==> src/rtl/wr_port_arbiter_pkg.sv <==
`default_nettype none
// ============================================================================
// Module      : wr_port_arbiter_pkg
// Description : Shared definitions for the register-file write-port arbiter:
//               FSM state encodings and the default hold limit.
// Revision    : 1.0 - initial release
// ============================================================================
package wr_port_arbiter_pkg;

  localparam logic [0:0] ST_IDLE  = 1'b0;
  localparam logic [0:0] ST_GRANT = 1'b1;

  localparam int MAX_HOLD_DEFAULT = 8;

endpackage : wr_port_arbiter_pkg
`default_nettype wire

==> src/rtl/wr_port_arbiter_decoder.sv <==
`default_nettype none
// ============================================================================
// Module      : decoder
// Description : Parameterized binary-to-one-hot decoder.
//   Ports     : i_idx    [N_BITS-1:0]    binary index
//               o_onehot [2**N_BITS-1:0] one-hot expansion of i_idx
// Revision    : 1.0 - initial release
// ============================================================================
module decoder #(
  parameter int N_BITS = 2
) (
  input  logic [N_BITS-1:0]      i_idx,
  output logic [2**N_BITS-1:0]   o_onehot
);

  localparam int N = 2**N_BITS;

  for (genvar gi = 0; gi < N; gi++) begin : g_bit
    assign o_onehot[gi] = (i_idx == N_BITS'(gi));
  end

endmodule : decoder
`default_nettype wire

==> src/rtl/wr_port_arbiter.sv <==
`default_nettype none
// ============================================================================
// Module      : wr_port_arbiter
// Description : Round-robin arbiter for the register-file write port shared
//               by 2**N_BITS requesters. A grant is held until the holder
//               signals done, drops its request, or the hold limit expires;
//               the next holder is granted back-to-back.
//   Ports     : clk        clock, rising edge
//               reset      synchronous active-high reset
//               req        [N-1:0] per-requester level request
//               done       current holder releases this cycle
//               grant      [N-1:0] one-hot grant, zero when idle
//               grant_idx  [N_BITS-1:0] current holder, 0 when idle
//               busy       a grant is active
//               expired    grant is being force-released by the hold limit
// Revision    : 1.0 - initial release
// ============================================================================
module wr_port_arbiter
  import wr_port_arbiter_pkg::*;
#(
  parameter int N_BITS   = 2,
  parameter int MAX_HOLD = MAX_HOLD_DEFAULT
) (
  input  logic                  clk,
  input  logic                  reset,
  input  logic [2**N_BITS-1:0]  req,
  input  logic                  done,
  output logic [2**N_BITS-1:0]  grant,
  output logic [N_BITS-1:0]     grant_idx,
  output logic                  busy,
  output logic                  expired
);

  localparam int         N          = 2**N_BITS;
  localparam logic [7:0] C_MAX_HOLD = 8'(MAX_HOLD);

  logic [0:0]        r_state;
  logic [N_BITS-1:0] r_ptr;
  logic [N_BITS-1:0] r_grant_idx;
  logic [7:0]        r_hold_cnt;
  logic              r_expired;

  logic              w_any;
  logic [N_BITS-1:0] w_pick;
  logic              w_release;
  logic [7:0]        w_hold_inc;
  logic [N-1:0]      w_dec;

  assign w_any = |req;

  // Round-robin pick: scan ptr+1 .. ptr+N (mod N, via natural wrap of the
  // index width). Iterating from the farthest offset down to the nearest
  // lets the nearest asserted request overwrite the others, so the current
  // holder (offset N) is considered last.
  always_comb begin
    w_pick = '0;
    for (int k = N; k >= 1; k--) begin
      if (req[r_ptr + N_BITS'(k)]) begin
        w_pick = r_ptr + N_BITS'(k);
      end
    end
  end

  assign w_release  = done || !req[r_grant_idx] || (r_hold_cnt == C_MAX_HOLD);
  assign w_hold_inc = r_hold_cnt + 8'd1;

  always_ff @(posedge clk) begin
    if (reset) begin
      r_state     <= ST_IDLE;
      r_ptr       <= '1;
      r_grant_idx <= '0;
      r_hold_cnt  <= '0;
      r_expired   <= 1'b0;
    end else if (r_state == ST_IDLE || w_release) begin
      if (w_any) begin
        r_state     <= ST_GRANT;
        r_ptr       <= w_pick;
        r_grant_idx <= w_pick;
        r_hold_cnt  <= 8'd1;
        // expired is registered: raise it for the cycle whose count will
        // equal the limit (immediately when the limit is a single cycle).
        r_expired   <= (C_MAX_HOLD == 8'd1);
      end else begin
        r_state     <= ST_IDLE;
        r_grant_idx <= '0;
        r_hold_cnt  <= '0;
        r_expired   <= 1'b0;
      end
    end else begin
      r_hold_cnt <= w_hold_inc;
      r_expired  <= (w_hold_inc == C_MAX_HOLD);
    end
  end

  decoder #(
    .N_BITS   (N_BITS)
  ) u_decoder (
    .i_idx    (r_grant_idx),
    .o_onehot (w_dec)
  );

  assign busy      = (r_state == ST_GRANT);
  assign grant     = w_dec & {N{busy}};
  assign grant_idx = r_grant_idx;
  assign expired   = r_expired;

endmodule : wr_port_arbiter
`default_nettype wire

==> config.mk <==
export PLATFORM = asap7
export DESIGN_NAME = wr_port_arbiter
export DESIGN_NICKNAME = d
export VERILOG_FILES = /design/src/rtl/wr_port_arbiter_pkg.sv /design/src/rtl/wr_port_arbiter_decoder.sv /design/src/rtl/wr_port_arbiter.sv
export SDC_FILE = /design/constraint.sdc
export NUM_CORES = 1
export LEC_CHECK = 0
export BUFFER_PORTS_ARGS = -buffer_cell BUFx2_ASAP7_75t_R
export CORE_MARGIN = 1.5
export CORE_UTILIZATION = 40
export CORNER = TC
export DETAILED_ROUTE_END_ITERATION = 10
export GPL_ROUTABILITY_DRIVEN = 0
export SLEW_MARGIN = 20
export SYNTH_ARGS = -nofsm -noshare
export SYNTH_HDL_FRONTEND = slang
export SYNTH_HIERARCHICAL = 1
export SYNTH_MINIMUM_KEEP_SIZE = 0
export SYNTH_SLANG_ARGS = --single-unit
==> constraint.sdc <==
# times in ps, capacitances in fF
create_clock -name clk -period 351 [get_ports clk]
set_clock_uncertainty 15 [all_clocks]
set_input_delay 35.1 -clock clk [delete_from_list [all_inputs] [get_ports clk]]
set_output_delay 35.1 -clock clk [all_outputs]
set_load 2 [all_outputs]
# [Yosys cells after proc, flatten, opt, wreduce, memory -nomap -nowiden]
# Cells that the tools add are included.
# W data, S select, Z words.
[word_totals] reg_bits=14 inputBits=7 output_inout_bits=8
[op_classes] add_sub_neg=4 n_lt_le_gt_ge=5 eq_ne=5 muxes=18 bitwise=2 n_reduce_logical=8
[ops] cell="$eq A8 B4 Y1 const B" n=2
[ops] cell="$lt A2 B3 Y1 const B" n=5
[ops] cell="$bmux W1 S2" n=5
[ops] cell="$mux W2" n=5
[ops] cell="$add A8 B1 Y8 const B" n=1
[ops] cell="$mux W8" n=1
[ops] cell="$mux W1" n=7
[ops] cell="$add A2 B2 Y2 const B" n=2
[ops] cell="$and A4 B4 Y4" n=1
[ops] cell="$eq A2 B2 Y1 const B" n=2
[ops] cell="$reduce_or A4 Y1" n=1
[ops] cell="$logic_or A1 B1 Y1" n=3
[ops] cell="$add A2 B1 Y2 const B" n=1
[ops] cell="$eq A2 B1 Y1 const B" n=1
[ops] cell="$logic_not A2 Y1" n=1
[ops] cell="$reduce_and A2 Y1" n=1
[ops] cell="$reduce_or A2 Y1" n=1
[ops] cell="$logic_not A1 Y1" n=1
[ops] cell="$not A1 Y1" n=1

# [Longest topological paths before layout]
# Gate-level depths: netlist of run 1.
[depth] depth_word=7 depth_mapped=6 mapped_depth_nobuf=5

# [Cells and area by module]
# Netlist of run 1, hierarchy kept.
[by_module_without_submodules] module="wr_port_arbiter" instances=1 cells_each=81 area_per_inst_um2=10.293 seq_area_each_um2=4.082
[by_module_without_submodules] module="decoder" instances=1 cells_each=5 area_per_inst_um2=0.467 seq_area_each_um2=0.000

# [Worst setup path after synthesis of run 1]
# No wires, ideal clock.
[synth_timing] path_type="reg-to-reg" start="reg r_grant_idx[0] (netlist: grant_idx[0])" end="reg r_expired (netlist: expired)" setup_ps=20.7 t_arrival_ps=248.6 required_time_ps=315.3 slack_ps=66.8 stages_incl_launch_ff=7 n_path_buf=1 synth_period_minus_slack_ps=284.2 cell_sequence="DFFHQNx1 INVx4 OA211x2 OR5x1 BUFx6f NOR2x1 AND4x1"
[synth_between] elab_chain_len=7
[synth_lines] element="start, declared" line_no="wr_port_arbiter.sv:39" source="logic [N_BITS-1:0] r_grant_idx;"
[synth_lines] element="start signal, assigned" line_no="wr_port_arbiter.sv:78" source="r_grant_idx <= w_pick;"
[synth_lines] element="$bmux W1 S2" line_no="wr_port_arbiter.sv:64" source="assign w_release = done || !req[r_grant_idx] || (r_hold_cnt == C_MAX_HOLD);"
[synth_lines] element="$mux W1 (not written as such)" line_no="wr_port_arbiter.sv:64"
[synth_lines] element="$logic_not A1 Y1" line_no="wr_port_arbiter.sv:64"
[synth_lines] element="$logic_or A1 B1 Y1 (2 in series)" line_no="wr_port_arbiter.sv:64"
[synth_lines] element="$logic_or A1 B1 Y1" line_no="wr_port_arbiter.sv:74" source="end else if (r_state == ST_IDLE || w_release) begin"
[synth_lines] element="$reduce_or A2 Y1 (no line)"
[synth_lines] element="end signal, assigned" line_no="wr_port_arbiter.sv:82" source="r_expired <= (C_MAX_HOLD == 8'd1);"
[synth_lines] element="end signal, assigned" line_no="wr_port_arbiter.sv:91" source="r_expired <= (w_hold_inc == C_MAX_HOLD);"
[synth_lines] element="end, declared" line_no="wr_port_arbiter.sv:41" source="logic r_expired;"
# No other way between the ends. The select of a mux whose other input is x is not followed.
# A chain may end at the register's enable or synchronous reset.

# [Worst setup path after layout of run 1]
[layout_timing] start="reg r_grant_idx[1] (netlist: grant_idx[1])" end="reg r_expired (netlist: expired)"
# The elaborated chain is that of the path after synthesis.

==> summary.md, run 1 <==
| Metric | Value |
|---|---|
| Max-cap viol count | `0` |
| Fin crit share | `88.4%` |
| # diodes | `0` |
| FMAX | `3.22 GHz` |
| DIE AREA | `67.0 µm²` |
| Clock-pin transition on the worst setup and hold timing paths | `23 ps` |
| Setup TNS | `0 ps` |
| Clock Tree Buf Depth | `2` |
| # rows | `18` |
| Hold-fix buffers, CTS | `0` |
| Die Y | `8.19 µm` |
| WP buf/inv | `0` |
| Crit path DAT | `324 ps` |
| Worst-Margin Slew | `75.4 ps` |
| DRT iter0 DRCs | `21` |
| R2r setup slk | `41 ps` |
| Layout cell share with drive strength beyond 1 | `42.2%` |
| Synth Cell Area | `10.8 µm²` |
| Power Density | `7490 mW/mm²` |
| IO Pins | `15` |
| CTS tree | `done` |
| First-pass GRT wire length | `278 µm` |
| Adder-Cell Fraction of Synth Area | `0%` |
| Grt ovf | `0` |
| Clk sinks | `14` |
| Main combinational cell family by area after synthesis | `simple AND/OR/NAND/NOR gates` |
| CP Cell Sequence | `NAND2x1, OA211x2, OR5x1, NOR2x1, AND4x1` |
| CTS root buffer | `BUFx2` |
| Leakage power | `11.0 nW` |
| Final Hold Vio Count | `0` |
| Total GRT Usage | `3.21%` |
| Seq/Total Area, Yosys | `37.9%` |
| Max-slew headroom | `76.4%` |
| Largest net degree at the start of global routing | `9` |
| Maximum vdd drop | `0.00232 V` |
| PortBufs | `14` |
| Final instance area | `12.9 µm²` |
| Hold WC Path Type | `primary input to flop` |
| Setup CP Type | `flop to flop` |
| Worst skew pair latency | `41 ps` |
| Avg WL per Cell | `1.21 µm` |
| H-tree levels | `1` |
| DRC Markers | `0` |
| Top FF cell, synth | `DFFHQNx1` |
| Largest area contributor in the netlist | `DFFHQNx1` |
| Final setup violation count | `0` |
| Final hold slack | `10.2 ps` |
| DP HPWL | `140 µm` |
| CTS resizes | `0` |
| Status | `finished, final reports clean` |
| Core Region | `24.9 µm²` |
| Critical Path End Type | `flop` |
| Syn. warnings | `33` |
| Vias/cell | `5.22` |
| Simple-Gate Fraction of Synth Area | `35.0%` |
| Die W | `8.19 µm` |
| Compound-Gate Fraction of Synth Area | `15.9%` |
| XOR/XNOR share of the synthesized area | `4.47%` |
| Cell family with most CP delay | `simple AND/OR/NAND/NOR gates` |
| Area growth, synth to finish | `19.9%` |
| Post-CTS setup buffers | `0` |
| Top post-synthesis cells by area | `DFFHQNx1 (38%), AND2x2 (9.8%), AND3x1 (4.9%), INVx1 (4.1%), NAND2x1 (4.1%)` |
| WP data required | `365 ps` |
| Top-area cell type share of the netlist area | `37.9%` |
| Via count | `721` |
| Post-layout min period | `310 ps` |
| CTS buffer count | `3` |
| CP Launch Type | `flop` |
| Slowest cell on crit path | `OR5x1` |
| Total routed wirelength | `167 µm` |
| ANT nets after route | `0` |
| RSZ-0062 raised after global routing | `no` |
| Yosys cell types | `25` |
| Vias in the first global route | `680` |
| Syn avg cell area | `0.125 µm²` |
| Final #Nets | `111` |
| Initial Util | `43.2%` |
| Ys async rst share | `0%` |
| Placed inst area | `12.7 µm²` |
| Final max-slew violation count | `0` |
| Post-Syn Nets | `93` |
| Synthesized instance count | `86` |
| Synth Register Bits | `14` |
| Top cells by count, synth | `DFFHQNx1 (14), AND2x2 (12), INVx1 (10)` |
| Crit Path Max Fanout | `8` |
| Max incr delay on CP | `76 ps` |
| TritonRoute pass-1 iters | `2` |
| Most numerous cell in the Yosys netlist | `DFFHQNx1` |
cell families after synthesis:
group	count (synthesis)
AND/OR/NAND/NOR	41
AO/OA/AOI/OAI	15
flip-flops	14
buffers and inverters	13
XOR/XNOR	3
metal layers:
| layer | part of all wire, % | wire length (µm) | global-route usage (%) | vias up |
|---|---|---|---|---|
| M1 | - | - | - | 323 |
| M2 | 43 | 72 | 7.40 | 358 |
| M3 | 43 | 71 | 5.42 | 31 |
| M4 | 7.8 | 13 | 2.18 | 9 |
| M5 | 4.8 | 8 | 0.861 | 0 |
| M6 | 0 | 0 | 0 | 0 |
| M7 | 0 | 0 | 0 | - |
flip-flops by register name, summed over array words and instances (netlist names):
| name | cells |
|---|---|
| busy | 1 |
| expired | 1 |
| r_ptr | 2 |
| grant_idx | 2 |
| r_hold_cnt | 8 |
metrics by stage:
| step | std cells | utilization [%] | total power, mW | setup WS (ps) |
|---|---|---|---|---|
| after CTS | 138 | 51.8 | 0.0969 | 41.6 |
| after floorplan | 86 | - | 0.0714 | 66.8 |
| after global routing | 138 | 51.8 | 0.0994 | 30.2 |
| after detailed placement | 135 | 50.9 | 0.0762 | 40.6 |
| after global placement | 135 | 50.9 | 0.0761 | 43.2 |
| final | 138 | 51.8 | 0.0966 | 40.8 |
layout make-up:
class                      instances  area, µm²
sequential                        14       4.08
tap                               36       1.05
clock buffer                       3      0.219
multi-input combinational         59       5.95
fill                             143       12.0
inverter                          12      0.583
timing repair buffer              14       1.02
worst reg2reg max path, delay by kind of cell (launching register included):
kind,cells,stage delay [ps]
AOI/OAI and AO/OA,1,35
and+or+nand+nor,4,173
DFF,1,75
final timing paths:
| check | startpoint | cells after the start | endpoint |
|---|---|---|---|
| worst min register to register | r_hold_cnt[6] | 2 | r_hold_cnt[6] |
| worst max register to register | grant_idx[1] | 5 | expired |
| worst max-delay path | grant_idx[1] | 5 | expired |
| worst min-delay path | reset | 2 | r_ptr[0] |
cells in the final DEF, fill, tap and decap left out, drive strengths merged:
cell	synthesis	final
AOI21	2	2
OAI21	3	3
OR3	5	5
AO221	1	1
BUF	1	17
NAND2	5	5
AND4	2	2
OR2	1	1
OR4	2	2
AO22	1	1
AND5	1	1
OA211	3	3
INV	12	12
AO21	1	1
NOR2	5	5
XOR2	2	2
OR5	1	1
AND3	6	6
DFFHQN	14	14
AND2	13	13
OA21	4	4
XNOR2	1	1
where the power goes:
part	internal, mW	total, mW	switching, mW
Sequential	0.0497	0.0531	0.00347
Combinational	0.0115	0.0210	0.00957
Clock	0.00886	0.0225	0.0136
Note: power is estimated with default switching activity, not from simulation.
==> run 2: changes to the inputs <==
--- a/config.mk
+++ b/config.mk
@@ -7,10 +7,12 @@
 export LEC_CHECK = 0
 export BUFFER_PORTS_ARGS = -buffer_cell BUFx2_ASAP7_75t_R
 export CORE_MARGIN = 1.5
-export CORE_UTILIZATION = 40
+export CORE_UTILIZATION = 54
 export CORNER = TC
+export CTS_CLUSTER_DIAMETER = 40
 export DETAILED_ROUTE_END_ITERATION = 10
 export GPL_ROUTABILITY_DRIVEN = 0
+export PLACE_DENSITY = 0.79
 export SLEW_MARGIN = 20
 export SYNTH_ARGS = -nofsm -noshare
 export SYNTH_HDL_FRONTEND = slang
==> summary.md, run 2 (synthesis gave the netlist of run 1 again) <==
| Metric | Value |
|---|---|
| Vias in the first global route | `716 (was 680)` |
| Final Hold Vio Count | `0 (unchanged)` |
| DP HPWL | `143 µm (was 140 µm)` |
| Final max-slew violation count | `0 (unchanged)` |
| Layout cell share with drive strength beyond 1 | `42.7% (was 42.2%)` |
| # rows | `16 (was 18)` |
| TritonRoute pass-1 iters | `2 (unchanged)` |
| Leakage power | `11.1 nW (was 11.0 nW)` |
| R2r setup slk | `38 ps (was 41 ps)` |
| Via count | `764 (was 721)` |
| Largest net degree at the start of global routing | `9 (unchanged)` |
| IO Pins | `15 (unchanged)` |
| Critical Path Source | `grant_idx[1] (unchanged)` |
| Avg WL per Cell | `1.29 µm (was 1.21 µm)` |
| Worst-Margin Slew | `74.9 ps (was 75.4 ps)` |
| Post-CTS setup buffers | `0 (unchanged)` |
| Critical R2R Launch | `grant_idx[1] (unchanged)` |
| M3 Routed Length | `83 µm (was 71 µm)` |
| Area of the multi-input gates | `5.95 µm² (unchanged)` |
| CTS tree | `done (unchanged)` |
| Initial Util | `56.2% (was 43.2%)` |
| Hold WC Path Type | `primary input to flop (unchanged)` |
| DRC Markers | `0 (unchanged)` |
| Largest register by flop count | `r_hold_cnt (unchanged)` |
| FMAX | `3.20 GHz (was 3.22 GHz)` |
| DRT iter0 DRCs | `13 (was 21)` |
| M4 Wirelength | `12 µm (was 13 µm)` |
| Fill cell count | `123 (was 143)` |
| Die W | `7.46 µm (was 8.19 µm)` |
| Clock Tree Buf Depth | `2 (unchanged)` |
| Pwr Total | `0.103 mW (was 0.0966 mW)` |
| Wl on M2 | `70 µm (was 72 µm)` |
| PortBufs | `14 (unchanged)` |
| Worst skew pair latency | `43 ps (was 41 ps)` |
| CTS buffer count | `3 (unchanged)` |
| DIE AREA | `55.7 µm² (was 67.0 µm²)` |
| Post-layout min period | `313 ps (was 310 ps)` |
| Power Density | `8020 mW/mm² (was 7490 mW/mm²)` |
| First-pass GRT wire length | `302 µm (was 278 µm)` |
| Max FFs per register | `8 (unchanged)` |
| H-tree levels | `1 (unchanged)` |
| Critical Path End Type | `flop (unchanged)` |
| Setup CP Type | `flop to flop (unchanged)` |
| Most common cell after layout, fill and taps aside | `BUFx2 (unchanged)` |
| Maximum vdd drop | `0.00307 V (was 0.00232 V)` |
| Vias/cell | `5.66 (was 5.22)` |
| Crit Path Max Fanout | `8 (unchanged)` |
| Final hold slack | `6.82 ps (was 10.2 ps)` |
| ANT nets after route | `0 (unchanged)` |
| Crit path DAT | `328 ps (was 324 ps)` |
| Min-delay src | `reset (unchanged)` |
| Status | `finished, final reports clean (unchanged)` |
| Total routed wirelength | `174 µm (was 167 µm)` |
| Total GRT Usage | `4.09% (was 3.21%)` |
| Final setup violation count | `0 (unchanged)` |
| Max-cap viol count | `0 (unchanged)` |
| Hold-fix buffers, CTS | `0 (unchanged)` |
| Fin crit share | `89.0% (was 88.4%)` |
| Area growth, synth to finish | `19.9% (unchanged)` |
| CTS resizes | `0 (unchanged)` |
| Die Y | `7.46 µm (was 8.19 µm)` |
| RSZ-0062 raised after global routing | `no (unchanged)` |
| Setup TNS | `0 ps (unchanged)` |
| Clk sinks | `14 (unchanged)` |
| Highest-count cells in the layout ignoring fill and taps | `BUFx2 (17), DFFHQNx1 (14), AND2x2 (12) (unchanged)` |
| Core Region | `19.1 µm² (was 24.9 µm²)` |
| # diodes | `0 (unchanged)` |
| Grt ovf | `0 (unchanged)` |
| Register area | `4.08 µm² (unchanged)` |
| Clock-pin transition on the worst setup and hold timing paths | `26 ps (was 23 ps)` |
| CTS root buffer | `BUFx2 (unchanged)` |
| Final #Nets | `111 (unchanged)` |
| Max-slew headroom | `76.6% (was 76.4%)` |
| CP Launch Type | `flop (unchanged)` |
| WP data required | `366 ps (was 365 ps)` |
-- run 2: changes by cell type in the layout (fill, tap and decap cells not counted) --
cell,before,now
BUFx4f,0,1
-- run 2: worst paths after layout --
| kind | end | cells past startpoint |
|---|---|---|
| worst max-delay path | expired | 5 |
| worst min-delay path | grant_idx[1] | 3 |
| worst max register to register | expired | 5 |
| worst min register to register | r_hold_cnt[6] | 2 |
-- run 2: report_power, final --
part | internal (mW) | total, mW | leakage [nW] | switching, mW
Sequential | 0.0496 | 0.0530 | 3.11 | 0.00345
Clock | 0.0140 | 0.0293 | 0.341 | 0.0153
Combinational | 0.0115 | 0.0211 | 7.64 | 0.00966
-- run 2: per-stage QoR --
| step | cell area [µm²] | utilization [%] | std cells | setup slack (ps) |
|---|---|---|---|---|
| after global routing | 12.9 | 67.5 | 135 | 26.7 |
| after CTS | 12.9 | 67.5 | 135 | 38.1 |
| final | 12.9 | 67.5 | 135 | 38.5 |
| after global placement | 12.6 | 65.7 | 131 | 45.0 |
| after floorplan | 10.8 | - | 86 | 66.8 |
| after detailed placement | 12.6 | 65.7 | 131 | 38.5 |
-- run 2: worst max-delay path, cell delays in order, from the launching register on --
cell      delay, ps
DFFHQNx1         75
NAND2x1          13
OA211x2          35
OR5x1            76
NOR2x1           45
AND4x1           38
-- run 2: per-layer routing --
layer	track usage (%)	share of wire [%]	up-vias
M6	0	0	0
M5	1.25	4.0	0
M7	0	0	-
M1	-	-	324
M2	7.59	40	402
M3	8.43	48	29
M4	2.68	6.9	9
-- run 2: cell type report --
class,instances,share of cell area [%]
Clock buffer,4,2.60
Inverter,12,4.52
Multi-Input combinational cell,59,46.1
Sequential cell,14,31.6
Tap cell,32,7.23
Timing Repair Buffer,14,7.91
==> run 3: changes to the inputs <==
--- a/config.mk
+++ b/config.mk
@@ -12,6 +12,7 @@
 export CTS_CLUSTER_DIAMETER = 40
 export DETAILED_ROUTE_END_ITERATION = 10
 export GPL_ROUTABILITY_DRIVEN = 0
+export MAX_ROUTING_LAYER = M5
 export PLACE_DENSITY = 0.79
 export SLEW_MARGIN = 20
 export SYNTH_ARGS = -nofsm -noshare
==> summary.md, run 3 (synthesis gave the netlist of run 1 again) <==
| Metric | Value |
|---|---|
| Core Region | `19.1 µm² (unchanged)` |
| CTS buffer count | `3 (unchanged)` |
| PortBufs | `14 (unchanged)` |
| Power Density | `7580 mW/mm² (was 8020 mW/mm²)` |
| Avg WL per Cell | `1.24 µm (was 1.29 µm)` |
| Clock Tree Buf Depth | `2 (unchanged)` |
| Largest net degree at the start of global routing | `9 (unchanged)` |
| Die W | `7.46 µm (unchanged)` |
| Min-delay src | `reset (unchanged)` |
| R2R depth | `5 (unchanged)` |
| DRT iter0 DRCs | `14 (was 13)` |
| Worst-Margin Slew | `74.4 ps (was 74.9 ps)` |
| Clock-pin transition on the worst setup and hold timing paths | `24 ps (was 26 ps)` |
| Final Hold Vio Count | `0 (unchanged)` |
| CTS resizes | `0 (unchanged)` |
| Grt ovf | `0 (unchanged)` |
| Most common cell after layout, fill and taps aside | `BUFx2 (unchanged)` |
| Vias/cell | `5.54 (was 5.66)` |
| # rows | `16 (unchanged)` |
| Max-cap viol count | `0 (unchanged)` |
| Reg-to-reg endpoint | `expired (unchanged)` |
| Status | `finished, final reports clean (unchanged)` |
| Maximum vdd drop | `0.00272 V (was 0.00307 V)` |
| First-pass GRT wire length | `284 µm (was 302 µm)` |
| Max-slew headroom | `76.8% (was 76.6%)` |
| Critical R2R Launch | `grant_idx[1] (unchanged)` |
| NetSw | `0.0270 mW (was 0.0284 mW)` |
| ANT nets after route | `0 (unchanged)` |
| Total GRT Usage | `4.98% (was 4.09%)` |
| Leakage power | `11.0 nW (was 11.1 nW)` |
| IO Pins | `15 (unchanged)` |
| WHS Endpoint | `grant_idx[0] (was grant_idx[1])` |
| DRC Markers | `0 (unchanged)` |
| Final #Nets | `111 (unchanged)` |
| Fin crit share | `89.3% (was 89.0%)` |
| RSZ-0062 raised after global routing | `no (unchanged)` |
| Highest-count cells in the layout ignoring fill and taps | `BUFx2 (17), DFFHQNx1 (14), AND2x2 (12) (unchanged)` |
| DIE AREA | `55.7 µm² (unchanged)` |
| H-tree levels | `1 (unchanged)` |
| Pint | `0.0699 mW (was 0.0750 mW)` |
| Setup CP Type | `flop to flop (unchanged)` |
| Max FFs per register | `8 (unchanged)` |
| Hold-fix buffers, CTS | `0 (unchanged)` |
| Critical Path End Type | `flop (unchanged)` |
| Seq pwr share | `54.8% (was 51.3%)` |
| Fill cell count | `115 (was 123)` |
| TritonRoute pass-1 iters | `2 (unchanged)` |
| FMAX | `3.19 GHz (was 3.20 GHz)` |
| Worst skew pair latency | `42 ps (was 43 ps)` |
| Clock share of power | `23.5% (was 28.3%)` |
| Initial Util | `56.2% (unchanged)` |
| Post-Place Setup Slack | `39.2 ps (was 38.5 ps)` |
| CTS tree | `done (unchanged)` |
| # diodes | `0 (unchanged)` |
| DP HPWL | `138 µm (was 143 µm)` |
| Post-CTS setup buffers | `0 (unchanged)` |
| Setup ws final | `37.5 ps (was 38.5 ps)` |
| Final setup violation count | `0 (unchanged)` |
| Total routed wirelength | `166 µm (was 174 µm)` |
| Vias in the first global route | `693 (was 716)` |
| Hold path depth | `3 (unchanged)` |
| Clk sinks | `14 (unchanged)` |
| Largest register by flop count | `r_hold_cnt (unchanged)` |
| Pwr Total | `0.0970 mW (was 0.103 mW)` |
| Post-layout min period | `314 ps (was 313 ps)` |
| Crit path DAT | `328 ps (about the same)` |
| Final core occ | `66.8% (was 67.5%)` |
| CTS root buffer | `BUFx2 (unchanged)` |
| Final max-slew violation count | `0 (unchanged)` |
| Layout cell share with drive strength beyond 1 | `42.2% (was 42.7%)` |
| Area growth, synth to finish | `18.8% (was 19.9%)` |
| Setup TNS | `0 ps (unchanged)` |
| Die Y | `7.46 µm (unchanged)` |
| Part of the power in combinational logic | `21.8% (was 20.4%)` |
| Via count | `743 (was 764)` |
| Hold WC Path Type | `primary input to flop (unchanged)` |
| Sw Ratio | `27.9% (was 27.5%)` |
| R2r setup slk | `37 ps (was 38 ps)` |
| WP data required | `366 ps (about the same)` |
| CP Launch Type | `flop (unchanged)` |
| Crit Path Max Fanout | `8 (unchanged)` |
==> run 3: layout make-up <==
cell class | instances | area, µm² | area share [%]
clock buffers | 3 | 0.219 | 1.71
inverters | 12 | 0.583 | 4.56
multi-input cells | 59 | 5.95 | 46.5
flip-flops and latches | 14 | 4.08 | 31.9
well taps | 32 | 0.933 | 7.30
repair buffers | 14 | 1.02 | 7.98
==> run 3: critical path: stages (launching register included) <==
cell and delay (ps):
DFFHQNx1 75, NAND2x1 14, OA211x2 36, OR5x1 76
NOR2x1 46, AND4x1 39
==> run 3: power groups by stage <==
stage | registers (mW) | logic (mW) | clock network, mW
after floorplan | 0.0547 | 0.0168 | 0
after global placement | 0.0549 | 0.0210 | 0
after detailed placement | 0.0550 | 0.0212 | 0
after CTS | 0.0531 | 0.0213 | 0.0227
after global routing | 0.0533 | 0.0221 | 0.0247
final | 0.0531 | 0.0211 | 0.0228
==> run 3: worst max-delay path by stage <==
| stage | slack (ps) | endpoint | depth (start not counted) | from |
|---|---|---|---|---|
| 2_1_floorplan | 67 | expired | 6 | grant_idx[0] |
| 3_3_place_gp | 45 | expired | 5 | grant_idx[0] |
| 3_5_place_dp | 39 | expired | 5 | grant_idx[1] |
| 4_1_cts | 40 | expired | 5 | grant_idx[1] |
| 5_1_grt | 30 | expired | 5 | grant_idx[1] |
| 6_report | 37 | expired | 5 | grant_idx[1] |
==> run 3: metal layers <==
layer	routed length (µm)	track usage, %	up-vias
M3	78	7.17	20
M6	0	-	0
M7	0	-	-
M5	7	1.40	0
M1	-	-	323
M4	10	2.24	11
M2	70	7.96	389
==> run 3: stage by stage <==
| step | instance area, µm² | hold WS (ps) | instances |
|---|---|---|---|
| 2_1_floorplan | 10.8 | 32.6 | 86 |
| 3_3_place_gp | 12.6 | 53.6 | 131 |
| 3_5_place_dp | 12.6 | 54.1 | 131 |
| 4_1_cts | 12.8 | 8.64 | 134 |
| 5_1_grt | 12.8 | 6.96 | 134 |
| 6_report | 12.8 | 8.35 | 134 |
